**config.mk**
```make
export PLATFORM = ihp-sg13g2
export DESIGN_NAME = serial_rx
export DESIGN_NICKNAME = d
export VERILOG_FILES = /design/src/rtl/serial_pkg.sv /design/src/rtl/sipo.sv /design/src/rtl/serial_rx.sv
export SDC_FILE = /design/constraint.sdc
export NUM_CORES = 1
export LEC_CHECK = 0
export BUFFER_PORTS_ARGS = -buffer_cell sg13g2_buf_4
export CORE_AREA = 18 18 81 84
export DETAILED_ROUTE_END_ITERATION = 10
export DIE_AREA = 0 0 99 102
export GPL_ROUTABILITY_DRIVEN = 0
export GPL_TIMING_DRIVEN = 0
export PLACE_DENSITY = 0.86
export SLEW_MARGIN = 20
export SYNTH_ARGS = -nofsm -noshare
export SYNTH_HDL_FRONTEND = slang
export SYNTH_HIERARCHICAL = 1
export SYNTH_SLANG_ARGS = --single-unit
export TNS_END_PERCENT = 5
```
**constraint.sdc**
```tcl
create_clock -name in_clk -period 1.9 [get_ports in_clk]
set_clock_uncertainty 0.05 [all_clocks]
set_input_delay 0.19 -clock in_clk [delete_from_list [all_inputs] [get_ports in_clk]]
set_output_delay 0.19 -clock in_clk [all_outputs]
set_load 0.01 [all_outputs]
```
**src/rtl/serial_pkg.sv**
```systemverilog
// serial_pkg: shared state encoding and default widths for the serial receiver
package serial_pkg;
  localparam logic [1:0] S_IDLE   = 2'd0;
  localparam logic [1:0] S_SHIFT  = 2'd1;
  localparam logic [1:0] S_PARITY = 2'd2;
  typedef enum logic [1:0] {
    ST_IDLE   = S_IDLE,
    ST_SHIFT  = S_SHIFT,
    ST_PARITY = S_PARITY
  } state_t;
  localparam int DEF_BITS        = 8;
  localparam bit DEF_SHIFT_RIGHT = 1'b1;
  localparam bit DEF_PARITY_ODD  = 1'b0;
endpackage

```
**src/rtl/sipo.sv**
```systemverilog
// sipo: serial-in parallel-out shift register, direction chosen at elaboration
module sipo #(
  parameter int BITS        = 8,
  parameter bit SHIFT_RIGHT = 1'b1
) (
  input  logic            in_rst,
  input  logic            in_clk,
  input  logic            in_serial,
  input  logic            in_shift,
  output logic [BITS-1:0] out_parallel
);
  // new bits enter at the MSB when shifting right, at the LSB when shifting left
  always_ff @(posedge in_clk)
    if (in_rst) out_parallel <= '0;
    else if (in_shift) out_parallel <= SHIFT_RIGHT ? {in_serial, out_parallel[BITS-1:1]}
                                                   : {out_parallel[BITS-2:0], in_serial};
endmodule

```
**src/rtl/serial_rx.sv**
```systemverilog
// serial_rx: strobed serial receiver with ready/valid output and sticky errors; parity via SERIAL_RX_PARITY_EN
module serial_rx
  import serial_pkg::*;
#(
  parameter int BITS        = DEF_BITS,
  parameter bit SHIFT_RIGHT = DEF_SHIFT_RIGHT,
  parameter bit PARITY_ODD  = DEF_PARITY_ODD
) (
  input  logic            in_clk,
  input  logic            in_rst,
  input  logic            in_serial,
  input  logic            in_bit_en,
  input  logic            in_frame,
  input  logic            in_clr,
  input  logic            in_ready,
  output logic [BITS-1:0] out_parallel,
  output logic            out_valid,
  output logic            out_busy,
  output logic            out_overflow,
  output logic            out_frame_err,
  output logic            out_parity_err
);
  localparam int CW = $clog2(BITS) + 1;
  state_t        state;
  logic [CW-1:0] count;
  logic [BITS-1:0] word;
  logic done, strobe, last, shift, frame_drop, par_ok, ovf_set;
  assign strobe     = in_bit_en & in_frame;
  assign last       = count == CW'(BITS - 1);
  assign shift      = strobe && state != ST_PARITY;
  assign frame_drop = !in_frame && (count != '0 || state == ST_PARITY);
  assign out_busy   = count != '0 || state == ST_PARITY;
  assign ovf_set    = done && out_valid && !in_ready;
`ifdef SERIAL_RX_PARITY_EN
  assign par_ok = ((^word) ^ in_serial) == PARITY_ODD;
`else
  assign par_ok = 1'b1;
  logic unused_par;
  assign unused_par = PARITY_ODD;
`endif

  sipo #(.BITS(BITS), .SHIFT_RIGHT(SHIFT_RIGHT)) u_sipo (
    .in_rst       (in_rst),
    .in_clk       (in_clk),
    .in_serial    (in_serial),
    .in_shift     (shift),
    .out_parallel (word)
  );

  // bit counting and framing; done pulses for one cycle once a good word sits in the shifter
  always_ff @(posedge in_clk)
    if (in_rst) begin
      state <= ST_IDLE;
      count <= '0;
      done  <= 1'b0;
    end else begin
      done <= 1'b0;
      if (state == ST_IDLE) begin
        if (strobe) begin
          state <= ST_SHIFT;
          count <= CW'(1);
        end
      end else if (!in_frame) begin
        state <= ST_IDLE;
        count <= '0;
      end else if (state == ST_SHIFT && strobe) begin
        count <= last ? '0 : count + CW'(1);
`ifdef SERIAL_RX_PARITY_EN
        if (last) state <= ST_PARITY;
`else
        done <= last;
`endif
      end else if (state == ST_PARITY && strobe) begin
        state <= ST_SHIFT;
        done  <= par_ok;
      end
    end

  // output holding register: load on done unless an undelivered word would be lost
  always_ff @(posedge in_clk)
    if (in_rst) begin
      out_parallel <= '0;
      out_valid    <= 1'b0;
    end else if (done && !ovf_set) begin
      out_parallel <= word;
      out_valid    <= 1'b1;
    end else if (out_valid && in_ready) out_valid <= 1'b0;

  // sticky error flags; a new event wins over a simultaneous clear
  always_ff @(posedge in_clk)
    if (in_rst) begin
      out_overflow   <= 1'b0;
      out_frame_err  <= 1'b0;
      out_parity_err <= 1'b0;
    end else begin
      out_overflow   <= ovf_set | (out_overflow & ~in_clr);
      out_frame_err  <= frame_drop | (out_frame_err & ~in_clr);
`ifdef SERIAL_RX_PARITY_EN
      out_parity_err <= (state == ST_PARITY && strobe && !par_ok) | (out_parity_err & ~in_clr);
`else
      out_parity_err <= 1'b0;
`endif
    end
endmodule

```
======== Yosys cells after proc, flatten, opt, wreduce, memory -nomap -nowiden ========
Index checks and enable logic that the tools add are counted.
word-level totals
  bits in registers ....................... 26
  latch bits .............................. 0
  memory bits (writable) .................. 0
  ROM bits ................................ 0
  bits of input ports ..................... 7
  memories kept ........................... 0
operators by class
  add/subtract/negate cells ............... 1
  multiply operators ...................... 0
  div/mod/pow operators ................... 0
  magnitude comparators ................... 0
  eq/ne operators ......................... 8
  shifts and indexed selects .............. 0
  multiplexer cells ....................... 14
  bitwise gates (word level) .............. 7
  reductions and logical operators ........ 18
operators by type and width
  kind                   count
  $mux W4                5
  $mux W2                5
  $logic_and A1 B1 Y1    8
  $ne A3 B1 Y1 const B   2
  $add A4 B1 Y4 const B  1
  $eq A4 B3 Y1 const B   1
  $mux W1                4
  $ne A2 B2 Y1 const B   2
  $reduce_bool A4 Y1     1
  $and A1 B1 Y1          3
  $logic_not A1 Y1       3
  $ne A3 B3 Y1 const B   1
  $reduce_and A3 Y1      1
  $reduce_or A3 Y1       1
  $eq A2 B1 Y1 const B   1
  $eq A2 B2 Y1 const B   1
  $logic_not A2 Y1       1
  $not A1 Y1             2
  $or A1 B1 Y1           2
  $reduce_and A2 Y1      1
  $reduce_bool A2 Y1     1
  $logic_or A1 B1 Y1     1

======== Longest topological paths before layout ========
Gate-level depths: netlist (run 1).
  word-level depth ........................ 6
  depth in mapped cells ................... 5
  depth with buffers taken out ............ 4

======== Modules after synthesis ========
The synthesis (run 1) kept the hierarchy.
modules (own cells, without submodules)
  module     instances  cells each  area each (um^2)  sequential area each (um^2)
  serial_rx  1          88          1,531.3           832.8
  sipo       1          34          626.0             391.9

======== Least setup slack after synthesis (run 1) ========
No wires, ideal clock.
  path kind ............................... input-to-reg
  from .................................... input in_bit_en
  to ...................................... register u_sipo.out_parallel[6]
  library setup time ...................... 0.122 ns
  arrival time ............................ 0.574 ns
  data required time ...................... 1.728 ns
  path slack .............................. 1.154 ns
  cell stages on the path ................. 5
  buffers on the path ..................... 1
  cell sequence ........................... nand2_1 -> inv_1 -> buf_8 -> nand2b_1 -> a21oi_1
on the way
  longest elaborated chain between the ends .. 2
RTL lines
  item                  line             source
  from (decl)           serial_rx.sv:12  input logic in_bit_en,
  $and A1 B1 Y1         serial_rx.sv:28  assign strobe = in_bit_en & in_frame;
  $logic_and A1 B1 Y1   serial_rx.sv:30  assign shift = strobe && state != ST_PARITY;
  via shift             serial_rx.sv:27  logic done, strobe, last, shift, frame_drop, par_ok, ovf_set;
  to (signal assigned)  sipo.sv:15       else if (in_shift) out_parallel <= SHIFT_RIGHT ? {in_serial, out_parallel[BITS-1:1]}
  to (decl)             sipo.sv:10       output logic [BITS-1:0] out_parallel
The timed path passes the listed nets, and every way through them passes these cells.
A chain may end at the register's enable or synchronous reset.

======== Worst setup path after layout (run 1) ========
  from .................................... register count[1]
  to ...................................... output out_busy
on the way
  longest elaborated chain between the ends .. 2
RTL lines
  item                    line             source
  from (decl)             serial_rx.sv:25  logic [CW-1:0] count;
  from (signal assigned)  serial_rx.sv:67  count <= last ? '0 : count + CW'(1);
  $reduce_bool A4 Y1      serial_rx.sv:32  assign out_busy = count != '0 || state == ST_PARITY;
  $logic_or A1 B1 Y1      serial_rx.sv:32
  to (decl)               serial_rx.sv:18  output logic out_busy,
No other way between the ends.

==> results of run 1 <==
## sequential cells by signal, summed over array words and instances (netlist names)
register	cells
out_parallel	8
u_sipo/out_parallel	8
count	4
done	1
out_frame_err	1
out_overflow	1
out_valid	1
state	1
## worst max path at each step
stage,startpoint,to,depth (start not counted)
detailed placement,in_rst,out_overflow,6
finish,count[1],out_busy,2
CTS,count[1],out_busy,2
floorplan,in_bit_en,u_sipo/out_parallel[6],5
global route,count[1],out_busy,2
global placement,in_bit_en,u_sipo/out_parallel[4],6
## power by group through the flow
stage | sequential [mW] | clock (mW) | combinational, mW
after floorplan | 0.727 | 0 | 0.0258
after global placement | 0.728 | 0 | 0.0412
after detailed placement | 0.728 | 0 | 0.0433
after CTS | 0.712 | 0.174 | 0.0435
after global routing | 0.711 | 0.196 | 0.0496
final | 0.713 | 0.167 | 0.0446
## cells in the final DEF (no fill, tap or decap)
master    instances
buf_4            18
nand2b_2          1
a22oi_1           1
and2_1            3
nand3_1           3
buf_1             4
nor2_1            5
inv_1             9
dfrbpq_1         25
a21oi_1          12
buf_2             7
buf_8             2
nor4_1            1
or2_2             1
or4_1             1
nand2_1          18
tielo             1
nand4_1           1
nand2b_1         10
o21ai_1           3
nand2_2           9
nor3_1            3
a221oi_1          3
tiehi            25
a21oi_2           8
## layer usage
metal   vias up  GRT usage (%)  wire, um  share of wire, %
Metal5        -              0         0                 0
Metal4        0              0        50               1.6
Metal3       14           7.28      1350                42
Metal2      396           13.8      1790                56
Metal1      499              -         -                 -
## layout make-up
class	instances	area (um^2)	area share, %
Multi-Input combinational cell	83	806	30.2
Clock inverter	3	16.3	0.612
Timing Repair Buffer	21	283	10.6
Inverter	6	32.7	1.22
Sequential cell	25	1220	45.9
Tie cell	26	189	7.07
Clock buffer	5	45.4	1.70
Buffer	5	72.6	2.72
## Yosys cell counts
library cell	instances	share of area [%]
and2_1	3	1.3
nand4_1	1	0.50
a21oi_1	12	5.0
nor2_1	5	1.7
nor3_1	3	1.3
nand2b_1	10	4.2
or4_1	1	0.67
buf_1	1	0.34
tielo	1	0.34
a221oi_1	3	2.0
buf_2	2	0.84
or2_2	1	0.50
buf_8	2	2.2
nand2_2	9	4.5
tiehi	2	0.67
nand3_1	3	1.3
nand2_1	18	6.1
nor4_1	1	0.50
inv_1	6	1.5
nand2b_2	1	0.67
a21oi_2	8	5.4
o21ai_1	3	1.3
a22oi_1	1	0.50
dfrbpq_1	25	57
## metrics by stage
| stage | setup WS, ns | hold slack, ns | util, % |
|---|---|---|---|
| finish | 0.880 | 0.0500 | 66.6 |
| global route | 0.792 | 0.0186 | 66.6 |
| CTS | 0.869 | 0.0381 | 66.6 |
| detailed placement | 0.753 | 0.226 | 65.0 |
| global placement | 0.988 | 0.222 | 64.5 |
| floorplan | 1.15 | 0.193 | - |
## cells by family after synthesis
logic type | after synthesis | synth area share (%)
AOI/OAI and AO/OA | 27 | 14.2
other | 3 | 1.01
buffers and inverters | 11 | 4.88
DFF | 25 | 56.8
and+or+nand+nor | 56 | 23.1
## worst max-delay path, stage by stage, from the launching register on
cell      delay [ns]
dfrbpq_1        0.24
or4_1           0.24
buf_4           0.09
==> impl_results.md, run 1 <==
* Nets at 180
* Final worst path period share at a little over half
* Post-route minimum period at 1.02 ns
* Diodes inserted at 0
* CTS root buffer: buf_2
* Via count at between 900 and 1000
* Buffers added on ports at 18
* Fmax at 980 MHz
* Die height at 102 um
* Largest net degree at the start of global routing at 9
* Syn avg cell area at 17.7 um^2
* DR DRC count at 0
* Startpoint types: register
* YS warnings at 4
* H-tree levels at 2
* CTS max path bufs at 2
* Layout fillers at 209
* Detailed placement HPWL at roughly 2500 um
* # hold bufs at CTS at 0
* Post-Syn Instances at between 100 and 150
* Min-delay src: in_rst
* Max transition margin at 91.4%
* NetSw at about 0.14 mW
* First-pass GRT wire length at 5530 um
* Status: completed
* Logic gate share of total power at 4.8%
* Vias in the first global route at 926
* Post-CTS resize count at 0
* # IOs at 20
* Max-cap viol count at 0
* Rows at 17
* Final setup fails at 0
* Reg2Reg Launch Point: state[0]
* Critical Path RT at 1.66 ns
* Final TNS setup at 0 ns
* Core ar. at 4010 um^2
* Slew @ Worst Pin at 0.216 ns
* Clock latency at the later pin of the worst-skew pair at approximately 0.21 ns
* Final Cell Area at 2670 um^2
* Worst-path clk slew at ~0.080 ns
* Power, Total at 0.925 mW
* Max VDD drop at 0.00230 V
* Max-fanout violation count at 0
* Initial detailed-routing violation count at 78
* RSZ-0062 raised after global routing: no
* Hold path cells at 2
* Max Slew Vio Count at 0
* Routed wire per std cell at 18.4 um
* GRT overflow at 0
* Drt total wl at 3200 um
* Avg Vias per Cell at 5.22
* Reg2reg setup slack at 1.04 ns
* Area grow syn2layout at 23.7%
* Finished Layout Cells at 174
* Seq cells post-synth at 25
* Clock share of power at 18.1%
* Final ANT Viol Nets at 0
* Num CTS Buffers at 5
* R2R Path End: count[2]
* Tap Count at 0
* Placed cells at between 150 and 200
* Starting Density at 53.8%
* Power Density at 347 nW/um^2
* Sequential share of power at 77.1%
* Initial antenna violation count at 0
* DR pass1 iterations at 4
* CP endpoint kind: primary output
* CP max FO at 6
* Design internal power at about 0.8 mW
* Pleak at 95.6 nW
* Share of cells above drive strength 1 at 26.4%
* Post-synthesis sequential area ratio at 56.8%
* Post-CTS setup buffer count at 0
* Arr. time, crit path at 0.78 ns
* CTS tree: built
* Distinct cells, synth at 24
* WHS Endpoint: u_sipo/out_parallel[7]
* Worst reg-to-reg path cell count at 4
* Worst setup path category: register to primary output
* HP Class: input pin to register
* Total Routing Usage GR at 5.10%
* Placed cell areas at roughly 2600 um^2
* Synthesized cell area at ~2200 um^2
* Switching share of power at 14.9%
* Sink Count at 25
* Die area at 10100 um^2
* Fin. Hold Viols at 0
* Die width at 99 um
No activity file was read; power rests on OpenSTA's default activity.
==> run 2: changes to the inputs <==
Settings changed: CORE_AREA 18 18 81 84 to default, CORE_MARGIN from default to 18, CORE_UTILIZATION from default to 50, DIE_AREA 0 0 99 102 to default, PLACE_DENSITY 0.86 to 0.82.
Clock period 1.9 ns to 0.9 ns, I/O delays scaled along.
==> run 2 against run 1 <==
  * Setup slack got worse by 0.84 ns
  * Non-clock buffer count increased by 6
  * Flip-flop and latch count unchanged
  * Routed wire length increased by 1.0%
  * Clock power increased by 110%
  * Design area increased by 3.0%
  * Combinational power increased by 140%
==> impl_results.md, run 2 (synthesis results as in run 1) <==
* Detailed placement HPWL at 2460 um
* Num CTS Buffers at 5
* Core ar. at 4190 um^2
* Worst-path clk slew at 0.07 ns
* Tap Count at 0
* CP startpoint: count[2]
* Logic gate share of total power at under 10%
* Fmax at 1160 MHz
* Final worst path period share at around 95%
* Sequential cell area at 1230 um^2
* Rows at 17
* Starting Density at 51.4%
* CTS tree: built
* Multi-input gate area at 806 um^2
* Total Routing Usage GR at 4.76%
* CP max FO at 5
* Most frequent cells in the layout: 25 x tiehi, 22 x dfrbpq_1, 18 x nand2_1, 18 x buf_4, 12 x a21oi_1
* # IOs at 20
* Buffers added on ports at 18
* Nets at 186
* Power Density at 714 nW/um^2
* Reg2Reg Launch Point: count[0]
* Fin. Hold Viols at 0
* Area grow syn2layout at 27.4%
* Initial antenna violation count at 0
* Critical path's slowest cell: dfrbpq_2
* Share of cells above drive strength 1 at between 20 and 30%
* Most common cell after layout, fill and taps aside: tiehi
* Diodes inserted at 0
* Worst setup path category: register to primary output
* Final Core Density at 65.5%
* Post-route minimum period at 0.859 ns
* Avg Vias per Cell at ~5.1
* Critical path depth in cells at 2
* Initial detailed-routing violation count at 27
* Die height at 102 um
* R2R Path End: count[3]
* Sink Count at 25
* Max VDD drop at around 0.015 V
* Crit-path max cell delay at 0.22 ns
* Status: completed
* Design internal power at roughly 1.7 mW
* CP delay by family, top: flip-flops
* Clock latency at the later pin of the worst-skew pair at 0.20 ns
* Critical Path RT at 0.76 ns
* Drt total wl at 3230 um
* Arr. time, crit path at 0.72 ns
* CP bufs+invs at 1
* Via count at 920
* GRT overflow at 0
* First-pass GRT wire length at 5570 um
* Pleak at ~110 nW
* CTS max path bufs at 2
* Worst reg-to-reg path cell count at 5
* CTS root buffer: buf_2
* Layout fillers at ~200
* Vias in the first global route at 966
* Final TNS setup at 0 ns
* Reg2reg setup slack at 0.06 ns
* Worst setup endpoint: out_busy
* Startpoint types: register
* Routed wire per std cell at 17.9 um
* NetSw at 0.291 mW
* DR pass1 iterations at 4
* Clock share of power at 17.8%
* Max-cap viol count at 0
* RSZ-0062 raised after global routing: yes
* Sequential share of power at 76.7%
* Max Slew Vio Count at 0
* Largest net degree at the start of global routing at 9
* Top Registers: out_parallel (8), u_sipo/out_parallel (8), count (4)
* Die width at 102 um
* Worst-path cell chain: or4_1 > buf_4
* Slew @ Worst Pin at between 0.2 and 0.25 ns
* Final ANT Viol Nets at 0
* Die area at 10300 um^2
* Switching share of power at 14.8%
* CP endpoint kind: primary output
* DR DRC count at 0
* Max-fanout violation count at 0
* Final setup fails at 0
* Max transition margin at 91.1%
* HP Class: input pin to register
* Hold WS at 0.0355 ns
* H-tree levels at 2
run 2: repair_timing:
action	CTS	global route
setup endpoints to repair	1	2
gates cloned	0	0
hold buffers	2	1
hold endpoints to repair	1	1
gates resized for setup	2	1
setup buffers	2	1
pin swaps	0	1
run 2: layout make-up:
type | instances | area share, %
Inverter | 6 | 1.19
Sequential cell | 25 | 44.8
Tie cell | 26 | 6.86
Timing Repair Buffer | 27 | 13.0
Clock inverter | 3 | 0.594
Clock buffer | 5 | 1.65
Multi-Input combinational cell | 83 | 29.3
Buffer | 5 | 2.64
run 2: worst min-delay path by stage:
| stage | cells past startpoint | startpoint | slack, ns | endpoint |
|---|---|---|---|---|
| after CTS | 2 | in_bit_en | 0.01 | count[3] |
| after detailed placement | 2 | in_rst | 0.17 | u_sipo/out_parallel[7] |
| after global placement | 2 | in_rst | 0.20 | u_sipo/out_parallel[7] |
| after floorplan | 1 | in_rst | 0.09 | u_sipo/out_parallel[0] |
| after global routing | 3 | in_frame | 0.005 | count[2] |
| final | 3 | in_frame | 0.04 | count[2] |
run 2: metrics by stage:
stage                     power [mW]  setup slack [ns]  instances  area, um^2
after floorplan                 1.59             0.168        145        2320
after global placement          1.62            0.0767        163        2590
after detailed placement        1.63            -0.171        166        2610
after CTS                       1.97           0.00229        178        2720
after global routing            2.03           -0.0150        180        2750
final                           1.96            0.0412        180        2750
run 2: worst min-delay path, cell delays in order:
cell and delay (ns):
buf_4 0.07, nand3_1 0.05, a21oi_1 0.05
run 2: power by group through the flow:
| stage | registers [mW] | clock network (mW) | logic [mW] |
|---|---|---|---|
| floorplan | 1.54 | 0 | 0.0544 |
| global placement | 1.54 | 0 | 0.0872 |
| detailed placement | 1.54 | 0 | 0.0919 |
| CTS | 1.50 | 0.365 | 0.102 |
| global route | 1.50 | 0.411 | 0.119 |
| finish | 1.50 | 0.350 | 0.108 |
run 2: per-layer routing:
metal   GRT usage, %  wire, um  vias up
Metal2          12.3      1790      394
Metal5             0         0        -
Metal4             0        39        0
Metal3          7.40      1400       11
Metal1             -         -      515
==> run 3: changes to the inputs <==
Settings changed: CELL_PAD_IN_SITES_DETAIL_PLACEMENT from default to 0, CELL_PAD_IN_SITES_GLOBAL_PLACEMENT from default to 1, CORE_UTILIZATION 50 to 40.
==> run 3 against run 2 <==
  * First-iteration DRC count is 7.4% lower
  * Die area up 16%
  * Global-route usage is 0.34 points lower
  * Sequential power about the same
  * Fmax fell by 1.2%
  * Sequential share of layout area is 0.21 points higher
  * Design area down 0.33%
  * Clock-buffer cell count unchanged
  * Utilization is 13 points lower
  * Combinational power is 6% lower
  * Routed wire length up 5.3%
  * Critical path type unchanged
  * Largest power group unchanged
  * Highest routed layer unchanged
==> impl_results.md, run 3 (synthesis results as in run 1) <==
* CP endpoint kind: primary output
* Most frequent cells in the layout: 25 x tiehi, 23 x buf_4, 21 x dfrbpq_1
* Sink Count at 25
* Final ANT Viol Nets at 0
* Diodes inserted at 0
* Switching share of power at roughly 15%
* Sequential share of power at roughly 73%
* Avg Vias per Cell at 5.14
* Max-fanout violation count at 0
* Worst-path clk slew at 0.04 ns
* # IOs at 20
* Die area at between 10000 and 15000 um^2
* Buffers added on ports at 18
* Initial detailed-routing violation count at 25
* Via count at 905
* Core ar. at 5240 um^2
* Detailed placement HPWL at ~2700 um
* Die width at 109 um
* CTS max path bufs at 2
* Clock latency at the later pin of the worst-skew pair at 0.20 ns
* First-pass GRT wire length at ~5600 um
* GRT overflow at 0
* DR DRC count at 0
* Nets at 182
* Max VDD drop at ~0.0041 V
* DR pass1 iterations at 4
* CTS root buffer: buf_4
* Final setup fails at 0
* CP max FO at 5
* Startpoint types: register
* Slew @ Worst Pin at 0.163 ns
* Final Core Density at 52.3%
* Tap Count at 0
* Largest net degree at the start of global routing at 9
* HP Class: input pin to register
* Area grow syn2layout at 27.0%
* Placed cell areas at between 2000 and 3000 um^2
* Total Routing Usage GR at 4.42%
* Final worst path period share at 96.6%
* Fin. Hold Viols at 0
* Die height at 109 um
* CTS tree: built
* Critical path's slowest cell: or4_1
* Post-CTS setup buffer count at 0
* Max transition margin at 93.5%
* Initial antenna violation count at 0
* Design internal power at 1.77 mW
* Critical Path RT at 0.76 ns
* Share of cells above drive strength 1 at 29.5%
* Status: completed
* Placed cells at between 150 and 200
* Final Cell Area at 2740 um^2
* NetSw at 0.303 mW
* Worst-path cell chain: or4_1 > buf_4
* Crit-path max cell delay at 0.23 ns
* Vias in the first global route at 946
* Worst setup path category: register to primary output
* Num CTS Buffers at 5
* Starting Density at 41.2%
* Clock share of power at about 22%
* Post-route minimum period at between 0.8 and 0.9 ns
* Logic gate share of total power at 4.8%
* Most common cell after layout, fill and taps aside: tiehi
* Power Density at 758 nW/um^2
* Top Registers: out_parallel (8), u_sipo/out_parallel (8), count (4)
* Max Slew Vio Count at 0
* Finished Layout Cells at roughly 180
* H-tree levels at 2
* Layout fillers at roughly 300
* Routed wire per std cell at 19.3 um
* Drt total wl at 3400 um
* Fmax at 1150 MHz
* Arr. time, crit path at around 0.73 ns
* Max-cap viol count at 0
* RSZ-0062 raised after global routing: yes
* Pleak at roughly 170 nW
* Rows at 19
## run 3: changes by cell type in the layout (fill, tap and decap cells not counted)
cell | previous run | this run
dlygate4sd3_1 | 3 | 2
inv_2 | 0 | 1
inv_1 | 9 | 8
dfrbpq_1 | 22 | 21
buf_4 | 18 | 23
buf_1 | 5 | 3
dfrbpq_2 | 3 | 4
buf_2 | 9 | 3
## run 3: final cells by class
class                   count  area (um^2)  share of cell area [%]
repair buffers             23          318                    11.6
flip-flops and latches     25         1230                    45.0
clock inverters             3         16.3                   0.596
multi-input cells          83          806                    29.4
tie cells                  26          189                    6.89
inverters                   6         34.5                    1.26
plain buffers               5         72.6                    2.65
clock buffers               5         72.6                    2.65
## run 3: worst paths after layout
kind | from | endpoint | slack [ns] | cells after the start
worst max-delay path | count[2] | out_busy | 0.03 | 2
worst min-delay path | in_bit_en | count[3] | 0.02 | 2
worst max register to register | state[0] | count[2] | 0.12 | 4
worst min register to register | count[3] | done | 0.25 | 1
## run 3: power groups by stage
stage | sequential [mW] | clock [mW] | combinational (mW)
after floorplan | 1.54 | 0 | 0.0544
after CTS | 1.52 | 0.475 | 0.0958
after global routing | 1.52 | 0.519 | 0.111
after detailed placement | 1.54 | 0 | 0.0932
final | 1.52 | 0.457 | 0.101
after global placement | 1.54 | 0 | 0.0888
## run 3: repair_timing
action	in CTS	in global routing
resized for setup	2	4
endpoints found under the hold margin	1	1
setup endpoints to repair	1	11
hold buffers	1	1
pin swaps	0	1
## run 3: per-layer routing
metal | wire [um] | up-vias | GRT usage (%)
Metal5 | 0 | - | 0
Metal1 | - | 506 | -
Metal4 | 51 | 0 | 0
Metal3 | 1480 | 15 | 7.07
Metal2 | 1870 | 384 | 11.1
## run 3: worst max-delay path: cells and delay by family, from the launching register on
family / cells / cell delay [ns]
simple gates: 1 / 0.23
flops: 1 / 0.21
buf+inv: 1 / 0.09
## run 3: stage by stage
stage	setup TNS [ns]	hold slack [ns]	setup slack (ns)	total power, mW
after global routing	-0.0120	0.00857	-0.0120	2.15
after detailed placement	-2.20	0.182	-0.197	1.63
after CTS	0	0.0111	0.0211	2.09
after floorplan	0	0.0927	0.168	1.59
final	0	0.0185	0.0309	2.08
after global placement	0	0.208	0.0439	1.63
